## src/rtl/dpd_fex_pack.sv

```systemverilog
// Shared types and helpers for the DPD feature-extraction front end.
// States, default geometry and the unsigned saturation helper.
package dpd_fex_pack;

  typedef enum logic [1:0] {
    IDLE,
    SQRT,
    CUBE,
    EMIT
  } fex_state_t;

  localparam int FEX_DATA_W   = 14;
  localparam int FEX_MEM_TAPS = 6;
  localparam int FEX_INPUTS   = 14;
  localparam int FEX_PAR      = 3;
  localparam int NUM_BEATS    =
    (FEX_INPUTS + FEX_PAR - 1) / FEX_PAR;

  function automatic logic [63:0] sat_u(
    input logic [63:0] x,
    input int          w
  );
    logic [63:0] m;
    m = (64'd1 << (w - 1)) - 64'd1;
    return (x > m) ? m : x;
  endfunction

endpackage

```

## src/rtl/dpd_isqrt.sv

```systemverilog
// Iterative non-restoring integer square root.
// One root bit per cycle; root = floor(sqrt(rad)).
module dpd_isqrt #(
  parameter int W = 14
) (
  input  logic           clk,
  input  logic           rst_n,
  input  logic           start,
  input  logic [2*W-1:0] rad,
  output logic           busy,
  output logic           done,
  output logic [W-1:0]   root
);

  localparam int RW = W + 3;
  localparam int CW = $clog2(W + 1);

  logic [2*W-1:0]        d;
  logic signed [RW-1:0]  r;
  logic [W-1:0]          q;
  logic [CW-1:0]         cnt;

  logic signed [RW-1:0]  r_sh;
  logic signed [RW-1:0]  r_n;
  logic [W-1:0]          q_n;

  assign r_sh = $signed({r[RW-3:0], d[2*W-1 -: 2]});

  // Remainder sign selects add-back vs subtract; no restore step.
  assign r_n = r[RW-1]
    ? r_sh + $signed(RW'({q, 2'b11}))
    : r_sh - $signed(RW'({q, 2'b01}));

  assign q_n  = {q[W-2:0], ~r_n[RW-1]};
  assign root = q;

  always_ff @(posedge clk or negedge rst_n) begin
    if (!rst_n) begin
      d    <= '0;
      r    <= '0;
      q    <= '0;
      cnt  <= '0;
      busy <= 1'b0;
      done <= 1'b0;
    end else if (start) begin
      d    <= rad;
      r    <= '0;
      q    <= '0;
      cnt  <= CW'(W);
      busy <= 1'b1;
      done <= 1'b0;
    end else if (busy) begin
      d   <= d << 2;
      r   <= r_n;
      q   <= q_n;
      cnt <= cnt - CW'(1);
      if (cnt == CW'(1)) begin
        busy <= 1'b0;
        done <= 1'b1;
      end
    end else begin
      done <= 1'b0;
    end
  end

endmodule

```

## src/rtl/dpd_feature_extract.sv

```systemverilog
// DPD front end: I/Q delay line, |x| and |x|^3 features,
// emitted as PARALLEL_INPUTS-wide beats.
module dpd_feature_extract
  import dpd_fex_pack::*;
#(
  parameter int DATA_W          = FEX_DATA_W,
  parameter int MEM_TAPS        = FEX_MEM_TAPS,
  parameter int INPUTS_SIZE     = FEX_INPUTS,
  parameter int PARALLEL_INPUTS = FEX_PAR
) (
  input  logic                          clk,
  input  logic                          rst_n,
  input  logic                          in_valid,
  output logic                          in_ready,
  input  logic [DATA_W-1:0]             in_i,
  input  logic [DATA_W-1:0]             in_q,
  input  logic                          flush,
  output logic                          out_valid,
  input  logic                          out_ready,
  output logic [PARALLEL_INPUTS*DATA_W-1:0] out_data,
  output logic                          out_last
);

  localparam int NB   =
    (INPUTS_SIZE + PARALLEL_INPUTS - 1) / PARALLEL_INPUTS;
  localparam int KW   = (NB > 1) ? $clog2(NB) : 1;
  localparam int LW   = PARALLEL_INPUTS * DATA_W;
  localparam int FW   = NB * LW;
  localparam int FRAC = DATA_W - 1;

  if (INPUTS_SIZE != 2 * MEM_TAPS + 2) begin : g_bad_size
    $error("INPUTS_SIZE must equal 2*MEM_TAPS+2");
  end

  fex_state_t state_q, state_d;

  logic [MEM_TAPS-1:0][DATA_W-1:0] ti, tq;
  logic [2*DATA_W-1:0]             sumsq, sumsq_d;
  logic signed [2*DATA_W-1:0]      si, sq;
  logic [DATA_W-1:0]               mag, cube;
  logic [DATA_W-1:0]               mag_n, mag2_n, cube_n;
  logic [DATA_W-1:0]               root;
  logic [KW-1:0]                   k;
  logic                            sq_busy, sq_done;
  logic                            accept, last_beat;
  logic [FW-1:0]                   fv;

  assign accept    = (state_q == IDLE) && in_valid;
  assign last_beat = (k == KW'(NB - 1));
  assign in_ready  = (state_q == IDLE);
  assign out_valid = (state_q == EMIT);
  assign out_last  = (state_q == EMIT) && last_beat;

  assign si      = {{DATA_W{in_i[DATA_W-1]}}, in_i};
  assign sq      = {{DATA_W{in_q[DATA_W-1]}}, in_q};
  assign sumsq_d = si * si + sq * sq;

  assign mag_n  = DATA_W'(sat_u(64'(root), DATA_W));
  assign mag2_n = DATA_W'(sat_u(64'(sumsq >> FRAC), DATA_W));
  assign cube_n = DATA_W'(sat_u(
    (64'(mag2_n) * 64'(mag_n)) >> FRAC, DATA_W));

  dpd_isqrt #(
    .W(DATA_W)
  ) u_isqrt (
    .clk  (clk),
    .rst_n(rst_n),
    .start(accept),
    .rad  (sumsq_d),
    .busy (sq_busy),
    .done (sq_done),
    .root (root)
  );

  always_ff @(posedge clk or negedge rst_n) begin
    if (!rst_n) state_q <= IDLE;
    else        state_q <= state_d;
  end

  always_comb begin
    state_d = state_q;
    unique case (state_q)
      IDLE: if (in_valid) state_d = SQRT;
      SQRT: if (sq_done && !sq_busy) state_d = CUBE;
      CUBE: state_d = EMIT;
      EMIT: if (out_ready && last_beat) state_d = IDLE;
      default: state_d = IDLE;
    endcase
  end

  always_ff @(posedge clk or negedge rst_n) begin
    if (!rst_n) begin
      ti    <= '0;
      tq    <= '0;
      sumsq <= '0;
      mag   <= '0;
      cube  <= '0;
      k     <= '0;
    end else begin
      if (state_q == IDLE) begin
        if (flush) begin
          ti <= '0;
          tq <= '0;
        end
        if (in_valid) begin
          // Flush with a sample: clear first, sample lands in tap 0.
          if (flush) begin
            ti[0] <= in_i;
            tq[0] <= in_q;
          end else begin
            ti <= {ti[MEM_TAPS-2:0], in_i};
            tq <= {tq[MEM_TAPS-2:0], in_q};
          end
          sumsq <= sumsq_d;
          k     <= '0;
        end
      end
      if (state_q == CUBE) begin
        mag  <= mag_n;
        cube <= cube_n;
      end
      if ((state_q == EMIT) && out_ready) begin
        k <= last_beat ? '0 : k + KW'(1);
      end
    end
  end

  always_comb begin
    fv = '0;
    fv[0 +: DATA_W]      = mag;
    fv[DATA_W +: DATA_W] = cube;
    for (int t = 0; t < MEM_TAPS; t++) begin
      fv[(2 + 2 * t) * DATA_W +: DATA_W] = ti[t];
      fv[(3 + 2 * t) * DATA_W +: DATA_W] = tq[t];
    end
  end

  always_comb begin
    out_data = '0;
    if (state_q == EMIT) begin
      for (int b = 0; b < NB; b++) begin
        if (k == KW'(b)) out_data = fv[b * LW +: LW];
      end
    end
  end

endmodule

```

## config.mk

```make
export PLATFORM = asap7
export DESIGN_NAME = dpd_feature_extract
export DESIGN_NICKNAME = d
export VERILOG_FILES = /design/src/rtl/dpd_fex_pack.sv /design/src/rtl/dpd_isqrt.sv /design/src/rtl/dpd_feature_extract.sv
export SDC_FILE = /design/constraint.sdc
export NUM_CORES = 2
export LEC_CHECK = 0
export BUFFER_PORTS_ARGS = -buffer_cell BUFx2_ASAP7_75t_R
export CAP_MARGIN = 25
export CELL_PAD_IN_SITES_DETAIL_PLACEMENT = 1
export CELL_PAD_IN_SITES_GLOBAL_PLACEMENT = 1
export CORE_ASPECT_RATIO = 0.5
export CORE_MARGIN = 3
export CORE_UTILIZATION = 53
export CORNER = BC
export CTS_BUF_LIST = BUFx8_ASAP7_75t_R
export CTS_CLUSTER_DIAMETER = 50
export CTS_CLUSTER_SIZE = 8
export DETAILED_ROUTE_END_ITERATION = 16
export PLACE_DENSITY = 0.87
export SYNTH_ARGS = -nofsm -noshare
export SYNTH_HDL_FRONTEND = slang
export SYNTH_SLANG_ARGS = --single-unit
```

## constraint.sdc

```tcl
# times in ps, capacitances in fF
create_clock -name clk -period 1080 [get_ports clk]
set_clock_uncertainty 5 [all_clocks]
set_input_delay 54 -clock clk [delete_from_list [all_inputs] [get_ports clk]]
set_output_delay 54 -clock clk [all_outputs]
set_load 3 [all_outputs]
```

* After elaboration in Yosys (flattened, before gate mapping)
Index checks and enable logic that the tools add are counted.
Word-level totals: output and inout bits 45, register bits after elaboration 294, bits in read-only memories 0, memories kept 0, word-level logic and storage cells 101, memory bits (writable) 0, bits of input ports 33, bits in latches 0
Operators by class: reductions and logical operators 16, shift-type cells 0, $lt $le $gt $ge 3, bitwise logic cells 1, multipliers 3, muxes and demuxes 38, add/sub/neg operators 5, eq/ne operators 12, divide/modulo/power cells 0
Operators with widths (count):
- $mux W84 | 4
- $mux W42 | 6
- $mux W70 | 2
- $mul A14 B14 Y28 | 3
- $mux W14 | 5
- $mux W28 | 2
- $mux W17 | 3
- $gt A15 B13 Y1 const B | 2
- $add A28 B28 Y28 | 1
- $add A17 B17 Y17 | 1
- $sub A17 B17 Y17 | 1
- $gt A14 B13 Y1 const B | 1
- $mux W3 | 4
- $mux W4 | 2
- $pmux W2 S4 | 1
- $reduce_bool A2 Y1 | 4
- $eq A3 B2 Y1 const B | 2
- $mux W1 | 6
- $mux W2 | 3
- $reduce_and A2 Y1 | 3
- $logic_and A1 B1 Y1 | 5
- $eq A2 B2 Y1 const B | 2
- $eq A4 B1 Y1 const B | 1
- $ne A2 B2 Y1 const B | 2
- 12 further kinds | 12

* Longest topological paths before layout
depth in word-level cells 7, mapped depth 31, gate-level depth less buffers 29

* Hierarchy
From an unflattened synthesis, not the netlist that was laid out.
Second synthesis, totals: cells, all modules 3782, area, all modules 485.543 sq um
Modules (own cells, without submodules):
- dpd_feature_extract | seq. area each 81.123 sq um, times used 1, cells each 3309, area an instance 418.504 sq um
- dpd_isqrt | seq. area each 24.261 sq um, times used 1, cells each 473, area an instance 67.039 sq um

* Worst setup path after synthesis
No wires, ideal clock.
path kind input to register, start in in_q[13], end reg sumsq[26], path buffers 4, cell stages on the path 29, setup time 14.8 ps, data required time 1060.2 ps, data arrival time 775.7 ps, path slack 284.5 ps, cells stage by stage BUFx2 > BUFx2 > BUFx2 > BUFx2 > NAND2x1 > FAx1 > XOR2x2 > XNOR2x2 > FAx1 > INVx1 > FAx1 > INVx1 > FAx1 > INVx1 > FAx1 > INVx1 > FAx1 > XNOR2x2 > XNOR2x2 > NOR2x1 > AND3x1 > AO21x1 > AO32x1 > AO221x1 > AND3x1 > NOR2x1 > FAx1 > XNOR2x2 > AO21x1
Between the ends: cells in the longest elaborated chain, start to end 2
Ends and longest elaborated chain:
- start, declared | RTL line dpd_feature_extract.sv:16 | input logic [DATA_W-1:0] in_q,
- $mul A14 B14 Y28 | RTL line dpd_feature_extract.sv:56 | assign sumsq_d = si * si + sq * sq;
- $add A28 B28 Y28 | RTL line dpd_feature_extract.sv:56
- end signal, assigned | RTL line dpd_feature_extract.sv:114 | sumsq <= sumsq_d;
- end, declared | RTL line dpd_feature_extract.sv:38 | logic [2*DATA_W-1:0] sumsq, sumsq_d;
Every way passes these cells. A chain may end at the register's enable or synchronous reset.

* Final worst setup path
start in in_q[13], end reg u_isqrt.d[26]
Between the ends: cells in the longest elaborated chain, start to end 3
Ends and longest elaborated chain:
- $mul A14 B14 Y28 | RTL line dpd_feature_extract.sv:56
- $add A28 B28 Y28 | RTL line dpd_feature_extract.sv:56
- $mux W28 | RTL line dpd_isqrt.sv:45 | end else if (start) begin
- end signal, assigned | RTL line dpd_isqrt.sv:46 | d <= rad;
- end signal, assigned | RTL line dpd_isqrt.sv:53 | d <= d << 2;
- end, declared | RTL line dpd_isqrt.sv:18 | logic [2*W-1:0] d;
Every way passes these cells.

==> impl_metrics.json <==
{
  "drc": 0,
  "vias": 33800,
  "crit_path_top_delay_cell": "NAND2x1",
  "postRouteWirelength_mm": 11.8,
  "stdcell_area_um2": 502,
  "ant_nets": 0,
  "synth.most_common_cell": "INVx1",
  "cts_buffers": 40,
  "cp_max_fo": 36,
  "synth_area_leader_cell": "DFFASRHQNx1",
  "nNetsFinal": 4372,
  "drt-initial-drc-count": 859,
  "synth_area_leaders": "DFFASRHQNx1 (22%), FAx1 (16%), XNOR2x2 (9.6%)",
  "required_ps": 1121,
  "rr_startpoint": "sumsq[27]$_DFFE_PN0P_",
  "clk_pin_slew_worst_paths_ps": 10,
  "relSlewSlack_pct": -11.8,
  "r2r-end": "cube[11]$_DFFE_PN0P_",
  "synth_top_area_share_pct": 21.7,
  "drt_pass1_iterations": 4,
  "placementRows": 78,
  "die_area_um2": 1340,
  "start_util_pct": 54.0,
  "routedWlPerCell_um": 2.83,
  "violations": "max-slew violations",
  "fin_tns_setup_ps": 0,
  "r2r_cells": 23,
  "ys_seq_area_share_pct": 21.7,
  "period_share_pct": 73.5,
  "clk_path_buf_depth": 3,
  "ff2ff_setup_slack_ps": 324,
  "portBuffers": 77,
  "insertion_delay_ps": 64,
  "grt_use_total_pct": 10.3,
  "area_delta_synth_final_pct": 3.13,
  "max_slew.worst_pin.slew_ps": 358,
  "outcome": "finished, violations left",
  "grt_overflow_total": 0,
  "hold_viol_final": 0,
  "core_area_um2": 901,
  "crit_start": "in_q[13]",
  "die_w_um": 48.8,
  "synth.top_cells.by_count": "INVx1 (692), FAx1 (374), XNOR2x2 (290), DFFASRHQNx1 (278)",
  "cts_resized": 0,
  "place_inst": 4116,
  "drv_cap": 0,
  "syn_avg_cell_area_um2": 0.128,
  "grt_pass1_wl_mm": 18.0,
  "cts_sinks": 278,
  "placed_area_um2": 494,
  "period_needed_ps": 794,
  "drive_above_1_share_pct": 31.0,
  "arrival_ps": 835,
  "syn_area_um2": 486,
  "path_class": "primary input to register",
  "async_reset_ff_share_pct": 100,
  "grt_max_degree": 98,
  "htree_levels": 2,
  "die_h_um": 27.4,
  "crit_path_end_kind": "register",
  "fmax_mhz": 1260,
  "drv_slew": 65,
  "cpPeakStageDelay_ps": 86,
  "synth_ff_type": "DFFASRHQNx1",
  "yosysUniqueCellTypes": 49,
  "start_kind": "primary input",
  "setup-violations-final": 0,
  "rsz0062_at_grt": "false",
  "viasPerCell": 8.12,
  "syn_inst": 3792,
  "yosysWarnings": 1,
  "dp_hpwl_mm": 9.19,
  "grt_pass1_vias": 31600,
  "clockRootBuffer": "BUFx8",
  "path_common_cell": "FAx1",
  "final_cells": 4162,
  "synth-seq-cells": 278,
  "globalplace.congestion": 0.621,
  "n_antenna_cell": 0,
  "hold_class": "primary input to async pin",
  "crit_end": "u_isqrt.d[26]$_DFFE_PN0P_",
  "cts_tree": "done",
  "io_pins": 78
}
-- sequential cells by signal, indices dropped and copies added, names as in the netlist --
name	flops
state_q	2
k	3
u_isqrt.cnt	4
cube	13
fv	168
mag	13
u_isqrt.done	1
u_isqrt.d	28
sumsq	15
u_isqrt.r	16
u_isqrt.root	14
u_isqrt.busy	1
-- area by class of cell --
class                   instances  area [um^2]
fillers                      6327          399
multi-input cells            2578          332
flip-flops and latches        278          105
inverters                     694         30.4
tie cells                     278         12.2
repair buffers                 95         8.43
clock buffers                  41         7.17
well taps                     196         5.72
clock inverters                 2        0.160
-- metrics by stage --
step	hold WS [ps]	worst slack [ps]	utilization (%)
6_report	14.9	286	55.7
5_1_grt	13.9	253	55.7
4_1_cts	6.66	299	55.7
3_5_place_dp	34.2	234	54.8
3_3_place_gp	33.5	242	54.7
2_1_floorplan	31.6	285	-
-- cells in the final DEF, fill, tap and decap left out, types with 4 or more instances in the layout --
master	count
INVx1	691
FAx1	374
XNOR2x2	290
DFFASRHQNx1	278
TIEHIx1	278
NOR2x1	235
OAI22x1	235
AND2x2	230
NAND2x1	190
OA21x2	128
AO21x1	121
XOR2x2	118
OA211x2	105
MAJx2	103
AND3x1	87
BUFx2	78
OR3x1	75
OR2x2	69
BUFx8	41
AOI21x1	39
AO32x1	37
OAI21x1	25
OR4x1	17
AND4x1	11
OA22x2	11
AOI211x1	10
AO31x2	8
BUFx3	8
XNOR2x1	7
AO221x1	6
AO22x1	6
AND2x4	4
AND3x2	4
AO211x2	4
NAND3x1	4
-- worst max-delay path: cells and delay by family --
kind	cells	cell delay [ps]
adder cells (fa/ha/maj)	8	275
XOR/XNOR	2	66
buffers and inverters	7	126
AND/OR/NAND/NOR	5	187
AO/OA/AOI/OAI	5	106
-- worst min path at each step --
stage / start / endpoint / slack [ps] / cells past startpoint
after floorplan: sumsq[23]$_DFFE_PN0P_ / sumsq[23]$_DFFE_PN0P_ / 32 / 1
after global placement: u_isqrt.d[17]$_DFFE_PN0P_ / u_isqrt.d[17]$_DFFE_PN0P_ / 34 / 1
after detailed placement: u_isqrt.d[15]$_DFFE_PN0P_ / u_isqrt.d[15]$_DFFE_PN0P_ / 34 / 1
after CTS: rst_n / cube[5]$_DFFE_PN0P_ / 7 / 2
after global routing: out_ready / k[2]$_DFFE_PN0P_ / 14 / 3
final: rst_n / u_isqrt.r[14]$_DFFE_PN0P_ / 15 / 2
-- repair_timing --
action	CTS	global route
setup buffers	0	0
hold endpoints to repair	6	0
hold buffers	2	0
-- layer usage --
metal	vias up	track usage (%)	wire length (um)
M4	181	2.20	1410
M2	20000	24.8	4110
M1	11300	-	-
M3	2268	21.5	6020
M6	2	0	3
M7	-	0	1
M5	4	1.43	236
-- cells by family (layout without fill, tap and decap cells) --
logic type	Yosys count	after routing	synth area share, %
AOI/OAI and AO/OA	747	747	18.9
other	1	278	0.00899
adders and majority gates	477	477	18.5
and+or+nand+nor	936	936	17.1
xor gates and xnor gates	418	418	13.8
DFF	278	278	21.7
buffers and inverters	935	832	10.0
Power is not shown: default switching activity piles up to over one toggle a cycle in this logic, so the estimate is an artifact.
